--- src/rtl/jtpang_pcm_rom.sv ---
`default_nettype none
// ============================================================================
// Module   : jtpang_pcm_rom
// Purpose  : Byte-wide PCM sample ROM front-end over a 16-bit SDRAM port.
//            Two direct-mapped word entries; demand fetch on miss and an
//            optional prefetch of the next sequential word.
// Revision : 1.0 - initial release
// ============================================================================
module jtpang_pcm_rom #(
  parameter int AW       = 18,
  parameter bit PREFETCH = 1'b1
) (
  input  logic          clk,
  input  logic          rst,
  input  logic [AW-1:0] rom_addr,
  output logic [7:0]    rom_data,
  output logic          rom_ok,
  output logic [AW-2:0] sdram_addr,
  output logic          sdram_req,
  input  logic          sdram_ack,
  input  logic          sdram_valid,
  input  logic [15:0]   sdram_data
);

  typedef enum logic [1:0] {
    ST_IDLE = 2'd0,
    ST_REQ  = 2'd1,
    ST_WAIT = 2'd2
  } state_t;

  state_t        state_q, state_d;
  logic [1:0]    valid_q, valid_d;
  logic          demand_q, demand_d;
  logic          req_q, req_d;
  logic [AW-2:0] sdram_addr_q, sdram_addr_d;
  logic [AW-2:0] tag_q  [2];
  logic [15:0]   word_q [2];

  logic [AW-2:0] cur_word;
  logic [AW-2:0] nxt_word;
  logic          sel;
  logic          hit;
  logic          nxt_held;
  logic          fill_en;

  assign cur_word = rom_addr[AW-1:1];
  assign nxt_word = cur_word + (AW-1)'(1);  // wraps naturally at the top word
  assign sel      = rom_addr[1];

  // Lookup of the current address and of its sequential successor
  always_comb begin
    hit      = valid_q[sel] && (tag_q[sel] == cur_word);
    nxt_held = valid_q[nxt_word[0]] && (tag_q[nxt_word[0]] == nxt_word);
    rom_ok   = hit;
    rom_data = rom_addr[0] ? word_q[sel][15:8] : word_q[sel][7:0];
  end

  // Fetch controller next-state: demand misses win over prefetch
  always_comb begin
    state_d      = state_q;
    valid_d      = valid_q;
    demand_d     = demand_q;
    sdram_addr_d = sdram_addr_q;
    fill_en      = 1'b0;
    case (state_q)
      ST_IDLE: begin
        if (!hit) begin
          state_d      = ST_REQ;
          sdram_addr_d = cur_word;
          demand_d     = 1'b1;
          valid_d[sel] = 1'b0;
        end else if (PREFETCH && !nxt_held) begin
          state_d              = ST_REQ;
          sdram_addr_d         = nxt_word;
          demand_d             = 1'b0;
          valid_d[nxt_word[0]] = 1'b0;
        end
      end
      ST_REQ: begin
        if (sdram_ack) begin
          if (sdram_valid) begin
            fill_en = 1'b1;
            state_d = ST_IDLE;
          end else begin
            state_d = ST_WAIT;
          end
        end
      end
      ST_WAIT: begin
        if (sdram_valid) begin
          fill_en = 1'b1;
          state_d = ST_IDLE;
        end
      end
      default: state_d = ST_IDLE;
    endcase
    if (fill_en) begin
      valid_d[sdram_addr_q[0]] = 1'b1;
      demand_d                 = 1'b0;
    end
    req_d = (state_d == ST_REQ);
  end

  // Controller state and valid bits, cleared by reset
  always_ff @(posedge clk) begin
    if (rst) begin
      state_q      <= ST_IDLE;
      valid_q      <= 2'b00;
      demand_q     <= 1'b0;
      req_q        <= 1'b0;
      sdram_addr_q <= '0;
    end else begin
      state_q      <= state_d;
      valid_q      <= valid_d;
      demand_q     <= demand_d;
      req_q        <= req_d;
      sdram_addr_q <= sdram_addr_d;
    end
  end

  // Entry payload; contents are meaningless while the valid bit is low
  always_ff @(posedge clk) begin
    if (fill_en && !rst) begin
      tag_q[sdram_addr_q[0]]  <= sdram_addr_q;
      word_q[sdram_addr_q[0]] <= sdram_data;
    end
  end

  assign sdram_req  = req_q;
  assign sdram_addr = sdram_addr_q;

endmodule
`default_nettype wire

--- config.mk ---
export PLATFORM = asap7
export DESIGN_NAME = jtpang_pcm_rom
export DESIGN_NICKNAME = d
export VERILOG_FILES = /design/src/rtl/jtpang_pcm_rom.sv
export SDC_FILE = /design/constraint.sdc
export NUM_CORES = 1
export LEC_CHECK = 0
export BUFFER_PORTS_ARGS = -buffer_cell BUFx3_ASAP7_75t_R
export CAP_MARGIN = 20
export CORE_ASPECT_RATIO = 2
export CORE_MARGIN = 1
export CORE_UTILIZATION = 24
export CORNER = BC
export CTS_CLUSTER_DIAMETER = 15
export DETAILED_ROUTE_END_ITERATION = 16
export SYNTH_ARGS = -nofsm -noshare
export SYNTH_HDL_FRONTEND = slang
export SYNTH_SLANG_ARGS = --single-unit
--- constraint.sdc ---
# times in ps, capacitances in fF
create_clock -name clk -period 450 [get_ports clk]
set_clock_uncertainty 20 [all_clocks]
set_input_delay 45 -clock clk [delete_from_list [all_inputs] [get_ports clk]]
set_output_delay 45 -clock clk [all_outputs]
set_load 2 [all_outputs]
--- asap7_excerpts/config.mk ---
# Some lines of asap7/config.mk
# A value set with ?= is a default, which the design's own settings replace.
export DONT_USE_CELLS          = *x1p*_ASAP7* *xp*_ASAP7*
export DONT_USE_CELLS          += SDF* ICG*
export IO_PLACER_H             ?= M4
export IO_PLACER_V             ?= M5
export PLACE_DENSITY ?= 0.60
export MIN_ROUTING_LAYER       ?= M2
export MIN_CLK_ROUTING_LAYER   ?= M4
export MAX_ROUTING_LAYER       ?= M7
--- asap7_excerpts/tech.lef ---
# Some lines of asap7/lef/asap7_tech_1x_201209.lef
LAYER M2
  TYPE ROUTING ;
  DIRECTION HORIZONTAL ;
  WIDTH 0.018 ;
  PITCH 0.045 0.036 ;
END M2
LAYER M3
  TYPE ROUTING ;
  DIRECTION VERTICAL ;
  PITCH 0.036 ;
  WIDTH 0.018 ;
END M3
LAYER M4
  TYPE ROUTING ;
  DIRECTION HORIZONTAL ;
  PITCH 0.048 ;
  WIDTH 0.024 ;
END M4
LAYER M5
  TYPE ROUTING ;
  DIRECTION VERTICAL ;
  PITCH 0.048 ;
  WIDTH 0.024 ;
END M5
LAYER M6
  TYPE ROUTING ;
  DIRECTION HORIZONTAL ;
  PITCH 0.064 ;
  WIDTH 0.032 ;
END M6
LAYER M7
  TYPE ROUTING ;
  DIRECTION VERTICAL ;
  PITCH 0.064 ;
  WIDTH 0.032 ;
  TYPE ROUTING ;
  DIRECTION VERTICAL ;
END M7
# Some lines of asap7/lef/asap7sc7p5t_28_R_1x_220121a.lef
SITE asap7sc7p5t
  CLASS CORE ;
  SIZE 0.054 BY 0.270 ;
END asap7sc7p5t
--- asap7_excerpts/setRC.tcl ---
# Some lines of asap7/setRC.tcl
# kohm/um and fF/um, for estimates until the routed wires are extracted.
set_layer_rc -layer M2 -resistance 4.62311E-02 -capacitance 1.84542E-01
set_layer_rc -layer M3 -resistance 3.63251E-02 -capacitance 1.53955E-01
set_layer_rc -layer M4 -resistance 2.03083E-02 -capacitance 1.89434E-01
set_layer_rc -layer M5 -resistance 1.93005E-02 -capacitance 1.71593E-01
set_layer_rc -layer M6 -resistance 1.18619E-02 -capacitance 1.76146E-01
set_layer_rc -layer M7 -resistance 1.25311E-02 -capacitance 1.47030E-01
set_wire_rc -signal -resistance 3.23151E-02 -capacitance 1.73323E-01
set_wire_rc -clock -resistance 5.13971E-02 -capacitance 1.44549E-01
--- asap7_excerpts/cells.lib ---
/* Parts of the Liberty data used for synthesis and timing (excerpt, values as in the source).
   Cells: for some kinds of gate, the type with the most instances after synthesis (run 1). Some
   cells of the worst setup path after synthesis (run 1) are included. Some of that path's arcs have
   their delay table, with only the index points near the path's slews and loads. Of an arc's
   conditions, only those that set its delay on the path are kept. All files have the units and
   conditions of the first. Other cells, attributes and tables are omitted. */
/* asap7/lib/NLDM/asap7sc7p5t_AO_RVT_FF_nldm_211120.lib.gz */
library (asap7sc7p5t_AO_RVT_FF_nldm_211120) {
  delay_model : table_lookup;
  capacitive_load_unit (1,ff);
  leakage_power_unit : "1pW";
  time_unit : "1ps";
  voltage_unit : "1V";
  input_threshold_pct_fall : 50;
  input_threshold_pct_rise : 50;
  nom_temperature : 0;
  nom_voltage : 0.77;
  output_threshold_pct_fall : 50;
  output_threshold_pct_rise : 50;
  slew_lower_threshold_pct_fall : 10;
  slew_lower_threshold_pct_rise : 10;
  slew_upper_threshold_pct_fall : 90;
  slew_upper_threshold_pct_rise : 90;
  operating_conditions (PVT_0P77V_0C) {
    process : 1;
    temperature : 0;
    voltage : 0.77;
  }
  lu_table_template (delay_template_7x7_x1) {
    variable_1 : input_net_transition;
    variable_2 : total_output_net_capacitance;
  }
  cell (AO21x1_ASAP7_75t_R) {
    area : 0.08748;
    leakage_power () {
      value : 82.0151;
    }
    pin (Y) {
      direction : output;
      function : "(A1 * A2) + (B)";
    }
    pin (A1) {
      direction : input;
      capacitance : 0.620008;
      rise_capacitance : 0.620008;
      fall_capacitance : 0.611597;
    }
    pin (A2) {
      direction : input;
      capacitance : 0.634173;
      rise_capacitance : 0.634173;
      fall_capacitance : 0.634001;
    }
    pin (B) {
      direction : input;
      capacitance : 0.634463;
      rise_capacitance : 0.626818;
      fall_capacitance : 0.634463;
    }
  }
  cell (AOI221x1_ASAP7_75t_R) {
    area : 0.20412;
    pin (Y) {
      direction : output;
      function : "(!A1 * !B1 * !C) + (!A1 * !B2 * !C) + (!A2 * !B1 * !C) + (!A2 * !B2 * !C)";
      timing () {
        related_pin : "A2";
        timing_sense : negative_unate;
        timing_type : combinational;
        when : "(A1 * !B1 * !B2 * !C)";
        cell_fall (delay_template_7x7_x1) {
          index_1 ("10, 20");
          index_2 ("0.72, 1.44, 2.88");
          values ( \
            "13.2107, 16.335, 22.3587", \
            "15.1017, 18.2836, 24.2842" \
          );
        }
      }
    }
    pin (A1) {
      direction : input;
      capacitance : 0.975663;
      rise_capacitance : 0.958602;
      fall_capacitance : 0.975663;
    }
    pin (A2) {
      direction : input;
      capacitance : 0.929709;
      rise_capacitance : 0.919729;
      fall_capacitance : 0.929709;
    }
    pin (B1) {
      direction : input;
      capacitance : 0.978058;
      rise_capacitance : 0.962469;
      fall_capacitance : 0.978058;
    }
    pin (B2) {
      direction : input;
      capacitance : 0.937198;
      rise_capacitance : 0.927948;
      fall_capacitance : 0.937198;
    }
    pin (C) {
      direction : input;
      capacitance : 0.953341;
      rise_capacitance : 0.953341;
      fall_capacitance : 0.952166;
    }
  }
}
/* asap7/lib/NLDM/asap7sc7p5t_INVBUF_RVT_FF_nldm_220122.lib.gz */
library (asap7sc7p5t_INVBUF_RVT_FF_nldm_211120) {
  lu_table_template (delay_template_7x7_x1) {
    variable_1 : input_net_transition;
    variable_2 : total_output_net_capacitance;
  }
  cell (BUFx2_ASAP7_75t_R) {
    area : 0.0729;
    pin (Y) {
      direction : output;
      function : "A";
      timing () {
        related_pin : "A";
        timing_sense : positive_unate;
        timing_type : combinational;
        cell_rise (delay_template_7x7_x1) {
          index_1 ("5, 10");
          index_2 ("5.76, 11.52");
          values ( \
            "19.2469, 27.0069", \
            "20.7855, 28.5441" \
          );
        }
      }
    }
    pin (A) {
      direction : input;
      capacitance : 0.577042;
      rise_capacitance : 0.577042;
      fall_capacitance : 0.576706;
    }
  }
  cell (INVx1_ASAP7_75t_R) {
    area : 0.04374;
    leakage_power () {
      value : 32.6162;
    }
    pin (Y) {
      direction : output;
      function : "!A";
    }
    pin (A) {
      direction : input;
      capacitance : 0.683716;
      rise_capacitance : 0.683678;
      fall_capacitance : 0.683716;
    }
  }
}
/* asap7/lib/NLDM/asap7sc7p5t_SIMPLE_RVT_FF_nldm_211120.lib.gz */
library (asap7sc7p5t_SIMPLE_RVT_FF_nldm_250407) {
  lu_table_template (delay_template_7x7) {
    variable_1 : input_net_transition;
    variable_2 : total_output_net_capacitance;
  }
  cell (AND2x2_ASAP7_75t_R) {
    area : 0.08748;
    cell_leakage_power : 91.3895;
    leakage_power () {
      value : 91.3895;
    }
    pin (Y) {
      direction : output;
      function : "(A * B)";
      timing () {
        related_pin : "B";
        timing_sense : positive_unate;
        timing_type : combinational;
        cell_rise (delay_template_7x7) {
          index_1 ("10, 20, 40");
          index_2 ("1.44, 2.88, 5.76");
          values ( \
            "16.0074, 18.5079, 22.8394", \
            "18.674, 21.1732, 25.5252", \
            "22.2, 24.7497, 29.1523" \
          );
        }
      }
    }
    pin (A) {
      direction : input;
      capacitance : 0.565527;
      rise_capacitance : 0.565527;
      fall_capacitance : 0.554236;
    }
    pin (B) {
      direction : input;
      capacitance : 0.577011;
      rise_capacitance : 0.576139;
      fall_capacitance : 0.577011;
    }
  }
  cell (AND2x4_ASAP7_75t_R) {
    area : 0.1458;
    pin (Y) {
      direction : output;
      function : "(A * B)";
      timing () {
        related_pin : "A";
        timing_sense : positive_unate;
        timing_type : combinational;
        cell_rise (delay_template_7x7) {
          index_1 ("10, 20");
          index_2 ("2.88, 5.76");
          values ( \
            "15.1338, 17.6328", \
            "16.8354, 19.3491" \
          );
        }
      }
    }
    pin (A) {
      direction : input;
      capacitance : 1.12829;
      rise_capacitance : 1.12829;
      fall_capacitance : 1.10568;
    }
    pin (B) {
      direction : input;
      capacitance : 1.0873;
      rise_capacitance : 1.08537;
      fall_capacitance : 1.0873;
    }
  }
  cell (AND4x1_ASAP7_75t_R) {
    area : 0.10206;
    pin (Y) {
      direction : output;
      function : "(A * B * C * D)";
      timing () {
        related_pin : "D";
        timing_sense : positive_unate;
        timing_type : combinational;
        cell_rise (delay_template_7x7) {
          index_1 ("10, 20, 40");
          index_2 ("0.72, 1.44");
          values ( \
            "22.1376, 25.022", \
            "23.1777, 26.0617", \
            "24.6138, 27.5692" \
          );
        }
      }
    }
    pin (A) {
      direction : input;
      capacitance : 0.65759;
      rise_capacitance : 0.656388;
      fall_capacitance : 0.65759;
    }
    pin (B) {
      direction : input;
      capacitance : 0.613859;
      rise_capacitance : 0.613859;
      fall_capacitance : 0.603316;
    }
    pin (C) {
      direction : input;
      capacitance : 0.612111;
      rise_capacitance : 0.612111;
      fall_capacitance : 0.600632;
    }
    pin (D) {
      direction : input;
      capacitance : 0.630056;
      rise_capacitance : 0.630056;
      fall_capacitance : 0.617848;
    }
  }
  cell (NAND2x1_ASAP7_75t_R) {
    area : 0.08748;
    cell_leakage_power : 73.0228;
    leakage_power () {
      value : 73.0228;
    }
    pin (Y) {
      direction : output;
      function : "(!A) + (!B)";
    }
    pin (A) {
      direction : input;
      capacitance : 1.07898;
      rise_capacitance : 1.07898;
      fall_capacitance : 1.04531;
    }
    pin (B) {
      direction : input;
      capacitance : 1.08055;
      rise_capacitance : 1.07894;
      fall_capacitance : 1.08055;
    }
  }
  cell (XNOR2x2_ASAP7_75t_R) {
    area : 0.16038;
    pin (Y) {
      direction : output;
      function : "(A * B) + (!A * !B)";
      timing () {
        related_pin : "A";
        timing_sense : negative_unate;
        timing_type : combinational;
        when : "!B";
        cell_fall (delay_template_7x7) {
          index_1 ("20, 40");
          index_2 ("1.44, 2.88");
          values ( \
            "28.2334, 30.7988", \
            "31.4746, 34.0404" \
          );
        }
      }
    }
    pin (A) {
      direction : input;
      capacitance : 1.08224;
      rise_capacitance : 1.07583;
      fall_capacitance : 1.08224;
    }
    pin (B) {
      direction : input;
      capacitance : 1.01434;
      rise_capacitance : 1.01434;
      fall_capacitance : 0.918217;
    }
  }
}
/* asap7/lib/NLDM/asap7sc7p5t_SEQ_RVT_FF_nldm_220123.lib */
library (asap7sc7p5t_SEQ_RVT_FF_nldm_220123) {
  cell (DFFHQNx1_ASAP7_75t_R) {
    area : 0.2916;
    leakage_power () {
      value : 150.698;
    }
    pin (QN) {
      direction : output;
      function : "IQN";
    }
    pin (CLK) {
      direction : input;
      capacitance : 0.52201;
      rise_capacitance : 0.517449;
      fall_capacitance : 0.52201;
    }
    pin (D) {
      direction : input;
      capacitance : 0.62135;
      rise_capacitance : 0.62135;
      fall_capacitance : 0.619256;
    }
    ff (IQN,IQNN) {
      clocked_on : "CLK";
      next_state : "!D";
    }
  }
}
The excerpt's cells in the synthesized netlist (run 1)
Instances and area: AO21x1 (number 89, area 7.786 um^2); DFFHQNx1 (number 87, area 25.369 um^2); AND2x2 (number 54, area 4.724 um^2); NAND2x1 (number 53, area 4.636 um^2); INVx1 (number 50, area 2.187 um^2); BUFx2 (number 31, area 2.260 um^2); XNOR2x2 (number 27, area 4.330 um^2); AOI221x1 (number 17, area 3.470 um^2); AND4x1 (number 7, area 0.714 um^2); AND2x4 (number 1, area 0.146 um^2); types not in the excerpt (29) (number 198, area 22.803 um^2); total (number 614, area 78.426 um^2).

Worst setup path after synthesis (run 1), arc by arc
No wires, ideal clock.

Path type: input-to-reg. Input arrival: 45.0 ps.

Arc by arc: BUFx2 (timing arc A to Y, edges rise to rise, input slew 0.0 ps, load capacitance 6.39 fF, cell delay 18.6 ps, arrival at the output 63.6 ps); AND4x1 (timing arc D to Y, edges rise to rise, input slew 21.8 ps, load capacitance 0.69 fF, cell delay 23.2 ps, arrival at the output 86.8 ps); BUFx3 (timing arc A to Y, edges rise to rise, input slew 10.3 ps, load capacitance 7.49 fF, cell delay 19.4 ps, arrival at the output 106.1 ps); AND2x4 (timing arc A to Y, edges rise to rise, input slew 18.1 ps, load capacitance 5.06 fF, cell delay 18.4 ps, arrival at the output 124.5 ps); AND4x1 (timing arc B to Y, edges rise to rise, input slew 11.8 ps, load capacitance 3.89 fF, cell delay 32.3 ps, arrival at the output 156.8 ps); XNOR2x2 (timing arc A to Y, edges rise to fall, input slew 28.8 ps, load capacitance 1.06 fF, cell delay 29.0 ps, arrival at the output 185.8 ps); AOI211x1 (timing arc C to Y, edges fall to rise, input slew 7.9 ps, load capacitance 1.66 fF, cell delay 13.1 ps, arrival at the output 198.8 ps); AND2x2 (timing arc B to Y, edges rise to rise, input slew 22.0 ps, load capacitance 1.78 fF, cell delay 19.6 ps, arrival at the output 218.4 ps); AO31x2 (timing arc A2 to Y, edges rise to rise, input slew 9.7 ps, load capacitance 8.69 fF, cell delay 27.7 ps, arrival at the output 246.1 ps); BUFx6f (timing arc A to Y, edges rise to rise, input slew 31.8 ps, load capacitance 9.50 fF, cell delay 21.0 ps, arrival at the output 267.1 ps); AOI221x1 (timing arc A2 to Y, edges rise to fall, input slew 13.5 ps, load capacitance 0.62 fF, cell delay 13.4 ps, arrival at the output 280.6 ps).

Arrival time: 280.6 ps. Data required time: 417.1 ps. Slack: 136.5 ps.

==> results.md, run 1 <==
| Step | Parameter | Reported |
| --- | --- | --- |
| pwr | Logic pwr share | 36.0% |
| worst setup path | Element type at the critical path end | output port |
| cells and area | Area delta synth->final | 15.1% |
| pwr | Internal power consumption | 0.852 mW |
| drt | Routed wire length on M4 | 110 microns |
| sta | Portion of the clock cycle consumed by the worst path in the final layout | 82.1% |
| outcome | Result of the run | completed |
| floorplan | Die ar. | 407 sq um |
| clocking | Root Buffer Master | BUFx8_ASAP7_75t_R |
| floorplan | Boundary Pins | 65 |
| clocking | Clock latency at the later pin of the worst-skew pair | 43 ps |
| floorplan | Die X | 14.8 microns |
| sta | Slew at the pin with the worst max-slew slack | 166 ps |
| worst setup path | Start-to-end type of the worst setup path | in2out |
| global route | Wire length of the first global-routing pass | 2900 microns |
| synth | Mapped Cells | 614 |
| pwr | Net switching power | 0.362 mW |
| clocking | Clock tree from TritonCTS | done |
| drt | WL M2 | 678 microns |
| sta | Max_slew headroom | 48.2% |
| floorplan | Core Rows | 94 |
| worst setup path | Worst setup SP type | input pin |
| global route | Via count of the first global-routing pass | 5,185 |
| drt | Final ANT Viol Nets | 0 |
| worst setup path | Arrival time at the worst endpoint | 305 ps |
| worst setup path | Data required time of the critical path | 385 ps |
| worst setup path | Worst flop-to-flop path endpoint | sdram_addr[10] |
| worst setup path | Crit Path Max Fanout | 33 |
| cells and area | Number of inserted diodes | 0 |
| flow run | Max-capacitance violation count | 0 |
| drt | Routed wire length | 1950 microns |
| sta | Number of hold-slack violations in the final timing report | 0 |
| synth | Sequential fraction of the synthesis area | 32.3% |
| placement | Final HPWL from detailed placement | 1530 microns |
| sta | Achievable Freq | 2710 MHz |
| worst setup path | CP Launch Point | rom_addr[1] |
| sta | Total negative slack for setup checks | 0 ps |
| pwr | VDD IR-drop max | 0.00353 V |
| drt | Number of remaining DRC errors | 0 |
| floorplan | DIE HEIGHT | 27.6 microns |
| placement | Placer's final routability congestion estimate | 0.595 |
| cells and area | Share of post-route cells with drive strength above 1 | 38.8% |
| drt | M3 Routed Length | 1080 microns |
| synth | Count of unique library cells instantiated by Yosys | 39 |
| clocking | Number of gates resized after cts | 0 |
| drt | Vias per cell | 6.25 |
| sta | Final max-slew violation count | 0 |
| worst setup path | Number of logic stages on the critical path including buffering | 8 |
| floorplan | Core footprint | 323 sq um |
| sta | Count of endpoints failing setup in the final report | 0 |
| clocking | Max Root-Sink Buffers | 2 |
| worst setup path | CP dominant cell by count | BUFx3_ASAP7_75t_R |
| drt | Number of DRC markers in iteration 0 | 95 |
| worst setup path | Worst path cell trace | BUFx3 -> INVx2 -> AO21x1 -> XNOR2x2 -> OR5x1 -> OR4x1 -> INVx3 -> BUFx3 |
| cells and area | Fin nets | 706 |
| sta | Setup repair after global routing missed its margin | false |
| synth | Synthesized area per cell | 0.128 sq um |
| cells and area | Most frequent cells in the layout | AO21x1_ASAP7_75t_R (89), DFFHQNx1_ASAP7_75t_R (87), BUFx3_ASAP7_75t_R (67), AND2x2_ASAP7_75t_R (54), NAND2x1_ASAP7_75t_R (53) |
| drt | Vias | 5,380 |
| clocking | Number of H-tree levels | 3 |
| pwr | Switching fraction of total power | 29.9% |
| worst setup path | CP max-delay cell | INVx2_ASAP7_75t_R |
| clocking | Number of buffers created by CTS | 9 |
| pwr | Clock group share of total power | 22.8% |
| cells and area | Final design utilization | 27.9% |
| pwr | Sequential share of power | 41.2% |
| synth | Count of yosys warnings during synthesis | 1 |
| synth | Flop and latch count out of synthesis | 87 |
| placement | Number of buffer cells added on primary ports | 64 |
| floorplan | Starting utilization of the core area | 24.2% |
| hold path | HP Class | in2reg |
| worst setup path | Dominant delay contributor by cell family on the critical path | buffers and inverters |
| sta | Minimum clock period | 370 ps |
| global route | Total track usage | 5.98% |
| drt | Highest metal layer used by the detailed router | M5 |
| worst setup path | Slack of the worst reg-to-reg path | 131 ps |
| clocking | Clock edge transition at the registers on the reported setup and hold paths | 13 ps |
| worst setup path | R2R Path Start | tag_q[1][16] |
| pwr | Leakage power | 53.9 nW |
| global route | Remaining global-route overflow | 0 |
| synth | Synthesized netlist net count | 652 |
| worst setup path | Delay of the slowest cell on the worst path | 48 ps |
| drt | Post-DR wirelength/cell | 2.26 microns |
| drt | Detailed-routing iteration count for the pre-antenna-repair pass | 3 |
| worst setup path | Capture point of the worst path | rom_ok |
| synth | Mapped Area | 78.4 sq um |
| worst setup path | Number of cells traversed by the worst register-to-register path | 10 |
| clocking | Number of clock sinks | 87 |
| global route | Pin count of the biggest net entering global routing | 43 |
| pwr | Total power density per cell area | 13,500 mW/mm^2 |
| cells and area | Leading cell type in the layout, fill and taps excluded | AO21x1_ASAP7_75t_R |
| worst setup path | Count of buffering cells on the critical path with inverters included | 4 |
worst register-to-register path: cells and delay by family, from the launching register on:
family / cells / stage delay [ps]
simple gates: 5 / 107
flops: 1 / 49
compound gates: 3 / 76
buf+inv: 2 / 53
per-stage QoR:
step	cells	hold slack, ps	total power [mW]	instance area (sq um)	worst slack, ps
after global placement	827	20.6	0.943	86.0	58.8
final	861	5.13	1.21	90.2	80.4
after CTS	861	3.82	1.22	90.2	83.9
after detailed placement	827	20.6	0.944	86.0	56.9
after floorplan	614	16.6	0.874	78.4	136
after global routing	861	3.08	1.25	90.2	71.6
final cells by class:
class | instances | area (sq um)
clock inverters | 2 | 0.190
fillers | 1447 | 233
flip-flops and latches | 87 | 25.4
inverters | 52 | 2.32
clock buffers | 14 | 2.71
well taps | 188 | 5.48
multi-input cells | 432 | 46.8
repair buffers | 86 | 7.32
cells by family (layout without fill, tap and decap cells):
kind of cell	Yosys count	count (layout)	synth area share, %
compound gates	198	198	27.9
flops	87	87	32.3
simple gates	192	192	23.1
buf+inv	95	154	7.92
xor+xnor	42	42	8.66
sequential cells by signal, summed over array words and instances, names as in the netlist:
register	count
tag_q	34
state_q	2
word_q	32
sdram_addr	17
valid_q	2
worst min path at each step:
| stage | slack, ps | start | endpoint | cells after the start |
|---|---|---|---|---|
| final | 5 | rst | state_q[0] | 2 |
| after global routing | 3 | sdram_data[8] | word_q[0][8] | 3 |
| after global placement | 21 | tag_q[1][0] | tag_q[1][0] | 1 |
| after floorplan | 17 | tag_q[1][0] | tag_q[1][0] | 1 |
| after detailed placement | 21 | tag_q[1][0] | tag_q[1][0] | 1 |
| after CTS | 4 | sdram_data[15] | word_q[0][15] | 3 |
synthesized netlist by cell type:
cell                  count  area [sq um]
NAND2x2_ASAP7_75t_R       1         0.146
AO22x1_ASAP7_75t_R        4         0.525
AO221x1_ASAP7_75t_R       2         0.292
INVx2_ASAP7_75t_R         1        0.0583
AOI221x1_ASAP7_75t_R     17          3.47
AND2x2_ASAP7_75t_R       54          4.72
OR5x1_ASAP7_75t_R         3         0.350
OAI21x1_ASAP7_75t_R       7         0.816
OR4x1_ASAP7_75t_R         7         0.714
OA21x2_ASAP7_75t_R       43          4.39
NAND3x1_ASAP7_75t_R       1         0.160
BUFx12f_ASAP7_75t_R       1         0.262
INVx3_ASAP7_75t_R         1        0.0729
NAND2x1_ASAP7_75t_R      53          4.64
DFFHQNx1_ASAP7_75t_R     87          25.4
AND3x4_ASAP7_75t_R        2         0.408
AO31x2_ASAP7_75t_R        1         0.233
BUFx2_ASAP7_75t_R        31          2.26
AND3x1_ASAP7_75t_R        9         0.787
AND5x2_ASAP7_75t_R        2         0.583
OR2x2_ASAP7_75t_R         3         0.262
AOI21x1_ASAP7_75t_R      14          1.63
AND2x4_ASAP7_75t_R        1         0.146
OA211x2_ASAP7_75t_R      12          1.40
NOR3x1_ASAP7_75t_R        3         0.481
AO32x1_ASAP7_75t_R        1         0.117
OR3x1_ASAP7_75t_R        11         0.962
INVx1_ASAP7_75t_R        50          2.19
BUFx6f_ASAP7_75t_R        7          1.02
OAI22x1_ASAP7_75t_R       5         0.729
XNOR2x1_ASAP7_75t_R       2         0.350
AO21x1_ASAP7_75t_R       89          7.79
AOI211x1_ASAP7_75t_R      3         0.525
XOR2x2_ASAP7_75t_R       11          1.76
AND4x1_ASAP7_75t_R        7         0.714
BUFx3_ASAP7_75t_R         4         0.350
XOR2x1_ASAP7_75t_R        2         0.350
XNOR2x2_ASAP7_75t_R      27          4.33
NOR2x1_ASAP7_75t_R       35          3.06
power groups by stage:
stage	clock network (mW)	registers (mW)	logic [mW]
final	0.277	0.501	0.437
after global routing	0.289	0.506	0.455
after CTS	0.280	0.502	0.439
after detailed placement	0	0.510	0.433
after global placement	0	0.511	0.432
after floorplan	0	0.497	0.376
layer usage:
metal | global-route usage, % | vias to the layer above
M4 | 1.57 | 47
M5 | 2.27 | 0
M6 | 0 | 0
M7 | 0 | -
M3 | 13.5 | 199
M2 | 11.5 | 2949
M1 | - | 2185
timing repair:
| item | CTS | global route |
|---|---|---|
| hold endpoints to repair | 18 | 0 |
| setup buffers | 0 | 0 |
| hold buffers | 18 | 0 |
No activity file was read; power rests on OpenSTA's default activity.
==> run 2, diff against run 1 <==
==> constraint.sdc (replaced) <==
# times in ps, capacitances in fF
create_clock -name clk -period 376 [get_ports clk]
set_clock_uncertainty 20 [all_clocks]
set_input_delay 37.6 -clock clk [delete_from_list [all_inputs] [get_ports clk]]
set_output_delay 37.6 -clock clk [all_outputs]
set_load 2 [all_outputs]
==> run 2 against run 1 <==
Against the previous run:
- register-to-register slack lost 59 ps
- wire length did not move
- first-iteration DRC count down 18%
- sequential power is 19% higher
- die area unchanged
- total power up 19%
- cell count is 3.1% higher
- clock-buffer cell count decreased by 1
- via count is 2.5% higher
- sequential share of layout area down 0.67 points
- global-route usage barely moved
- core utilization grew 0.68 points
- critical endpoint unchanged
- largest cell class unchanged
==> results.md, run 2 (synthesized netlist as in run 1, its figures left out) <==
| Step | Parameter | Reported | Delta |
| --- | --- | --- | --- |
| cells and area | Number of inserted diodes | 0 | unchanged |
| worst setup path | Worst flop-to-flop path endpoint | sdram_addr[8] | was sdram_addr[10] |
| sta | Achievable Freq | 2800 MHz |  |
| clocking | Clock tree from TritonCTS | done | unchanged |
| global route | Via count of the first global-routing pass | 5,287 | was 5,185 |
| drt | Vias | 5,516 | was 5,380 |
| worst setup path | Crit Path Max Fanout | 30 | was 33 |
| worst setup path | Dominant delay contributor by cell family on the critical path | buffers and inverters | unchanged |
| placement | Number of buffer cells added on primary ports | 64 | unchanged |
| drt | Routed wire length on M4 | 102 microns | was 110 microns |
| cells and area | Fin nets | 733 | was 706 |
| sta | Slew at the pin with the worst max-slew slack | 146 ps | was 166 ps |
| sta | Portion of the clock cycle consumed by the worst path in the final layout | 94.9% |  |
| drt | Final ANT Viol Nets | 0 | unchanged |
| global route | M4 Use GR | 1.54% | was 1.57% |
| floorplan | Die X | 14.8 microns | unchanged |
| clocking | Post-CTS Setup Repair Bufs | 0 | unchanged |
| global route | Pin count of the biggest net entering global routing | 37 | was 43 |
| drt | Routed wire length | 1950 microns | unchanged |
| worst setup path | Number of cells traversed by the worst register-to-register path | 10 | unchanged |
| floorplan | Starting utilization of the core area | 24.2% | unchanged |
| sta | Minimum clock period | 357 ps |  |
| pwr | Overall power of the completed layout | 1.45 mW | was 1.21 mW |
| hold path | HP Class | in2reg | unchanged |
| floorplan | Core footprint | 323 sq um | unchanged |
| pwr | Total power density per cell area | 15,600 mW/mm^2 | was 13,500 mW/mm^2 |
| cells and area | Area delta synth->final | 17.9% | was 15.1% |
| clocking | Clock latency at the later pin of the worst-skew pair | 43 ps | about the same |
| outcome | Result of the run | completed | unchanged |
| placement | # placed instances | 836 | was 827 |
| placement | Placer's final routability congestion estimate | 0.605 | was 0.595 |
| worst setup path | Number of logic stages on the critical path including buffering | 9 | was 8 |
| clocking | Max Root-Sink Buffers | 2 | unchanged |
| worst setup path | Slack of the worst reg-to-reg path | 72 ps | was 131 ps |
| clocking | Number of clock sinks | 87 | unchanged |
| global route | Total track usage | 5.99% | was 5.98% |
| flow run | Max-capacitance violation count | 0 | unchanged |
| clocking | Clock edge transition at the registers on the reported setup and hold paths | 16 ps | was 13 ps |
| sta | Max_slew headroom | 54.3% | was 48.2% |
| clocking | Root Buffer Master | BUFx8_ASAP7_75t_R | unchanged |
| drt | Vias per cell | 6.21 | was 6.25 |
| drt | Post-DR wirelength/cell | 2.19 microns | was 2.26 microns |
| clocking | Number of gates resized after cts | 0 | unchanged |
| worst setup path | Capture point of the worst path | rom_ok | unchanged |
| worst setup path | Arrival time at the worst endpoint | 299 ps | was 305 ps |
| cells and area | Number of flip-flops in the largest register | 34 | unchanged |
| cells and area | Final std cells w/o fill | 888 | was 861 |
| worst setup path | Delay of the slowest cell on the worst path | 43 ps | was 48 ps |
| pwr | Leakage power | 55.5 nW | was 53.9 nW |
| drt | Number of remaining DRC errors | 0 | unchanged |
| pwr | VDD IR-drop max | 0.00285 V | was 0.00353 V |
| cells and area | Most frequent cells in the layout | AO21x1_ASAP7_75t_R (89), DFFHQNx1_ASAP7_75t_R (87), BUFx3_ASAP7_75t_R (76), AND2x2_ASAP7_75t_R (54), NAND2x1_ASAP7_75t_R (53) | was AO21x1_ASAP7_75t_R (89), DFFHQNx1_ASAP7_75t_R (87), BUFx3_ASAP7_75t_R (67), AND2x2_ASAP7_75t_R (54), NAND2x1_ASAP7_75t_R (53) |
| cells and area | Final design utilization | 28.6% | was 27.9% |
| floorplan | DIE HEIGHT | 27.6 microns | unchanged |
| cells and area | Share of post-route cells with drive strength above 1 | 41.1% | was 38.8% |
| clocking | Number of buffers created by CTS | 9 | unchanged |
| floorplan | Boundary Pins | 65 | unchanged |
| drt | WL M2 | 693 microns | was 678 microns |
| sta | Total negative slack for setup checks | 0 ps | unchanged |
| global route | Wire length of the first global-routing pass | 2930 microns | was 2900 microns |
| worst setup path | CP Launch Point | rom_addr[1] | unchanged |
| sta | Final max-slew violation count | 0 | unchanged |
| worst setup path | Element type at the critical path end | output port | unchanged |
| global route | Most crowded layer after global routing | M3 | unchanged |
| global route | M2 Track Usage GR | 11.4% | was 11.5% |
| cells and area | Leading cell type in the layout, fill and taps excluded | AO21x1_ASAP7_75t_R | unchanged |
| floorplan | Core Rows | 94 | unchanged |
| clocking | Number of H-tree levels | 3 | unchanged |
| global route | Remaining global-route overflow | 0 | unchanged |
| worst setup path | Worst path cell trace | BUFx3 -> INVx2 -> AO21x1 -> XNOR2x2 -> OR5x1 -> OR4x1 -> INVx3 -> BUFx3 -> BUFx3 | was BUFx3 -> INVx2 -> AO21x1 -> XNOR2x2 -> OR5x1 -> OR4x1 -> INVx3 -> BUFx3 |
| sta | Count of endpoints failing setup in the final report | 0 | unchanged |
| worst setup path | CP dominant cell by count | BUFx3_ASAP7_75t_R | unchanged |
| sta | Number of hold-slack violations in the final timing report | 0 | unchanged |
| worst setup path | Worst setup SP type | input pin | unchanged |
| floorplan | Die ar. | 407 sq um | unchanged |
| sta | Setup repair after global routing missed its margin | false | unchanged |
| worst setup path | Start-to-end type of the worst setup path | in2out | unchanged |
| hold path | Worst hold path startpoint | sdram_data[5] | was rst |
| drt | Number of DRC markers in iteration 0 | 78 | was 95 |
| worst setup path | Count of buffering cells on the critical path with inverters included | 5 | was 4 |
| worst setup path | R2R Path Start | tag_q[1][3] | was tag_q[1][16] |
| worst setup path | CP max-delay cell | INVx2_ASAP7_75t_R | unchanged |
| global route | M3 Track Usage GR | 13.5% | unchanged |
| placement | Final HPWL from detailed placement | 1560 microns | was 1530 microns |
| worst setup path | Data required time of the critical path | 318 ps | was 385 ps |
| drt | M3 Routed Length | 1070 microns | was 1080 microns |
| drt | Detailed-routing iteration count for the pre-antenna-repair pass | 4 | was 3 |
-- run 2: cell count changes in the layout (fill, tap and decap cells not counted), sizes merged --
cell | before | now
BUF | 100 | 126
CKINVDC | 0 | 1
-- run 2: final cells by class --
type | count | area, sq um
clock buffer | 13 | 2.43
clock inverter | 3 | 0.569
fill | 1522 | 231
inverter | 52 | 2.32
multi-input combinational | 432 | 46.8
sequential | 87 | 25.4
tap | 188 | 5.48
timing repair buffer | 113 | 9.42
-- run 2: how the worst min path moves through the flow --
stage,endpoint,slack (ps),depth (start not counted)
4_1_cts,word_q[1][5],0.3,3
5_1_grt,word_q[1][5],2,3
3_3_place_gp,tag_q[1][0],21,1
2_1_floorplan,tag_q[1][0],17,1
6_report,word_q[1][5],1,3
3_5_place_dp,tag_q[1][0],21,1
-- run 2: through the flow --
| stage | setup slack, ps | cell area, sq um | hold WS [ps] |
|---|---|---|---|
| 6_report | 19.2 | 92.4 | 1.28 |
| 5_1_grt | 12.9 | 92.4 | 2.24 |
| 4_1_cts | 22.3 | 92.4 | 0.288 |
| 3_5_place_dp | 16.2 | 86.8 | 20.8 |
| 3_3_place_gp | 16.7 | 86.8 | 21.0 |
| 2_1_floorplan | 69.9 | 78.4 | 16.6 |
-- run 2: report_power, final --
| part | switching, mW | leakage [nW] | internal [mW] | total (mW) |
|---|---|---|---|---|
| Sequential | 0.0822 | 13.2 | 0.515 | 0.597 |
| Combinational | 0.216 | 39.8 | 0.313 | 0.529 |
| Clock | 0.141 | 2.48 | 0.179 | 0.320 |
| Total | 0.439 | 55.5 | 1.01 | 1.45 |
-- run 2: metal layers --
metal / vias up / share of wire [%]
M1: 2236 / -
M2: 3043 / 36
M3: 193 / 55
M4: 44 / 5.2
M5: 0 / 4.1
M6: 0 / 0
M7: - / 0
-- run 2: worst reg2reg max path, delay by kind of cell, from the launching register on --
kind	cells	stage delay, ps
AND/OR/NAND/NOR	5	118
AO/OA/AOI/OAI	3	65
flip-flops	1	45
buffers and inverters	2	43
-- run 2: timing repair --
item                       CTS  global route
setup endpoints to repair    0             0
hold buffers                36             0
hold endpoints to repair    40             0
==> run 3, diff against run 2 <==
--- a/config.mk
+++ b/config.mk
@@ -13,6 +13,7 @@
 export CORNER = BC
 export CTS_CLUSTER_DIAMETER = 15
 export DETAILED_ROUTE_END_ITERATION = 16
+export RECOVER_POWER = 25
 export SYNTH_ARGS = -nofsm -noshare
 export SYNTH_HDL_FRONTEND = slang
 export SYNTH_SLANG_ARGS = --single-unit
==> run 3 against run 2 <==
Against the previous run:
- sequential cell count unchanged
- register-to-register slack about the same
- non-clock buffer count did not move
- cell count is the same
- wire length is the same
- via count hardly changed
- worst hold slack is essentially flat
- critical path depth did not move
- core utilization fell by 0.086 points
- worst setup slack worse by 0.067 ps
- highest routed layer unchanged
- clock-buffer cell count unchanged
==> results.md, run 3 (synthesized netlist as in run 1, its figures left out) <==
| Step | Parameter | Reported | Delta |
| --- | --- | --- | --- |
| placement | Placer's final routability congestion estimate | 0.605 | unchanged |
| cells and area | Fin nets | 733 | unchanged |
| clocking | Clock latency at the later pin of the worst-skew pair | 43 ps | about the same |
| clocking | Max Root-Sink Buffers | 2 | unchanged |
| floorplan | Core Rows | 94 | unchanged |
| placement | Setup Slack @ Placement | 16.2 ps | unchanged |
| pwr | Total power density per cell area | 15,600 mW/mm^2 | about the same |
| global route | Total track usage | 5.99% | unchanged |
| clocking | Clock edge transition at the registers on the reported setup and hold paths | 16 ps | about the same |
| hold path | HP Class | in2reg | unchanged |
| sta | Minimum clock period | 357 ps | about the same |
| global route | Remaining global-route overflow | 0 | unchanged |
| worst setup path | Slack of the worst reg-to-reg path | 72 ps | about the same |
| cells and area | Area delta synth->final | 17.5% | was 17.9% |
| drt | Number of DRC markers in iteration 0 | 76 | was 78 |
| worst setup path | CP Launch Point | rom_addr[1] | unchanged |
| flow run | Max-capacitance violation count | 0 | unchanged |
| hold path | Worst hold path stage count | 3 | unchanged |
| cells and area | Leading cell type in the layout, fill and taps excluded | AO21x1_ASAP7_75t_R | unchanged |
| sta | Worst hold slack | 1.28 ps | about the same |
| worst setup path | Element type at the critical path end | output port | unchanged |
| clocking | Number of H-tree levels | 3 | unchanged |
| placement | Area after detailed placement | 86.8 sq um | unchanged |
| clocking | CTS Hold Buffers Added | 36 | unchanged |
| sta | Total negative slack for setup checks | 0 ps | unchanged |
| pwr | Leakage power | 55.0 nW | was 55.5 nW |
| sta | Number of hold-slack violations in the final timing report | 0 | unchanged |
| clocking | Clock tree from TritonCTS | done | unchanged |
| placement | # placed instances | 836 | unchanged |
| worst setup path | Number of cells traversed by the worst register-to-register path | 10 | unchanged |
| clocking | Number of clock sinks | 87 | unchanged |
| drt | Vias per cell | 6.21 | about the same |
| sta | Final max-slew violation count | 0 | unchanged |
| sta | Portion of the clock cycle consumed by the worst path in the final layout | 94.9% | about the same |
| cells and area | Final Instance Area | 92.2 sq um | was 92.4 sq um |
| sta | Setup repair after global routing missed its margin | false | unchanged |
| worst setup path | Crit Path Max Fanout | 30 | unchanged |
| pwr | VDD IR-drop max | 0.00285 V | about the same |
| floorplan | DIE HEIGHT | 27.6 microns | unchanged |
| clocking | Number of gates resized after cts | 0 | unchanged |
| clocking | Root Buffer Master | BUFx8_ASAP7_75t_R | unchanged |
| floorplan | Die X | 14.8 microns | unchanged |
| drt | Number of remaining DRC errors | 0 | unchanged |
| sta | Count of endpoints failing setup in the final report | 0 | unchanged |
| floorplan | Boundary Pins | 65 | unchanged |
| worst setup path | Worst flop-to-flop path endpoint | sdram_addr[8] | unchanged |
| sta | Worst setup slack after layout | 19.2 ps | about the same |
| placement | Final HPWL from detailed placement | 1560 microns | unchanged |
| global route | Via count of the first global-routing pass | 5,287 | unchanged |
| worst setup path | Start-to-end type of the worst setup path | in2out | unchanged |
| floorplan | Core footprint | 323 sq um | unchanged |
| drt | Detailed-routing iteration count for the pre-antenna-repair pass | 4 | unchanged |
| clocking | Post-CTS Setup Repair Bufs | 0 | unchanged |
| drt | Routed wire length | 1950 microns | unchanged |
| drt | Final ANT Viol Nets | 0 | unchanged |
| hold path | Worst hold path startpoint | sdram_data[5] | unchanged |
| drt | Highest metal layer used by the detailed router | M5 | unchanged |
| drt | WL M2 | 692 microns | was 693 microns |
| worst setup path | R2R Path Start | tag_q[1][3] | unchanged |
| worst setup path | Data required time of the critical path | 318 ps | about the same |
| drt | M3 Routed Length | 1070 microns | about the same |
| hold path | Worst-case hold path end point | word_q[1][5] | unchanged |
| drt | Routed wire length on M4 | 102 microns | unchanged |
| cells and area | Final std cells w/o fill | 888 | unchanged |
| global route | Wire length of the first global-routing pass | 2930 microns | unchanged |
| cells and area | Most frequent cells in the layout | AO21x1_ASAP7_75t_R (89), DFFHQNx1_ASAP7_75t_R (87), BUFx3_ASAP7_75t_R (57), BUFx2_ASAP7_75t_R (56), AND2x2_ASAP7_75t_R (54) | was AO21x1_ASAP7_75t_R (89), DFFHQNx1_ASAP7_75t_R (87), BUFx3_ASAP7_75t_R (76), AND2x2_ASAP7_75t_R (54), NAND2x1_ASAP7_75t_R (53) |
| floorplan | Starting utilization of the core area | 24.2% | unchanged |
| clocking | Number of buffers created by CTS | 9 | unchanged |
| drt | Vias | 5,512 | was 5,516 |
| worst setup path | Arrival time at the worst endpoint | 299 ps | about the same |
| cells and area | Share of post-route cells with drive strength above 1 | 41.1% | unchanged |
| global route | Pin count of the biggest net entering global routing | 37 | unchanged |
| cells and area | Number of flip-flops in the largest register | 34 | unchanged |
| sta | Slew at the pin with the worst max-slew slack | 146 ps | about the same |
| sta | Achievable Freq | 2800 MHz | about the same |
| worst setup path | Worst setup SP type | input pin | unchanged |
| outcome | Result of the run | completed | unchanged |
| floorplan | Die ar. | 407 sq um | unchanged |
| drt | Post-DR wirelength/cell | 2.19 microns | unchanged |
| sta | Max_slew headroom | 54.3% | about the same |
| placement | Number of buffer cells added on primary ports | 64 | unchanged |
| cells and area | Number of inserted diodes | 0 | unchanged |
## run 3: cell types whose count changed in the layout (fill, tap and decap cells not counted)
cell | before | now
BUFx2_ASAP7_75t_R | 37 | 56
BUFx3_ASAP7_75t_R | 76 | 57
## run 3: through the flow
step	utilization [%]	total power [mW]
detailed placement	26.8	1.13
CTS	28.6	1.45
finish	28.5	1.44
global route	28.5	1.49
floorplan	-	1.05
global placement	26.8	1.13
## run 3: worst max-delay path: stages
cell	delay (ps)
BUFx3_ASAP7_75t_R	20
INVx2_ASAP7_75t_R	43
AO21x1_ASAP7_75t_R	29
XNOR2x2_ASAP7_75t_R	27
OR5x1_ASAP7_75t_R	32
OR4x1_ASAP7_75t_R	34
INVx3_ASAP7_75t_R	15
BUFx3_ASAP7_75t_R	28
BUFx3_ASAP7_75t_R	20
## run 3: worst max path at each step
stage	cells after the start	slack, ps	end
after floorplan	11	70	sdram_addr[11]
after global placement	11	17	sdram_addr[10]
after detailed placement	11	16	sdram_addr[6]
after CTS	9	22	rom_ok
after global routing	9	13	rom_ok
final	9	19	rom_ok
## run 3: metal layers
layer | track usage (%) | vias up
M3 | 13.5 | 187
M6 | 0 | 0
M7 | 0 | -
M1 | - | 2236
M2 | 11.4 | 3045
M5 | 2.38 | 0
M4 | 1.54 | 44
## run 3: final cells by class
| cell class | instances | area [sq um] |
|---|---|---|
| clock buffers | 13 | 2.43 |
| clock inverters | 3 | 0.569 |
| fillers | 1513 | 231 |
| inverters | 52 | 2.32 |
| multi-input cells | 432 | 46.8 |
| flip-flops and latches | 87 | 25.4 |
| well taps | 188 | 5.48 |
| repair buffers | 113 | 9.14 |
## run 3: power by group
part	internal, mW	total (mW)	switching, mW
Combinational	0.310	0.526	0.216
Sequential	0.515	0.597	0.0821
Clock	0.179	0.320	0.141
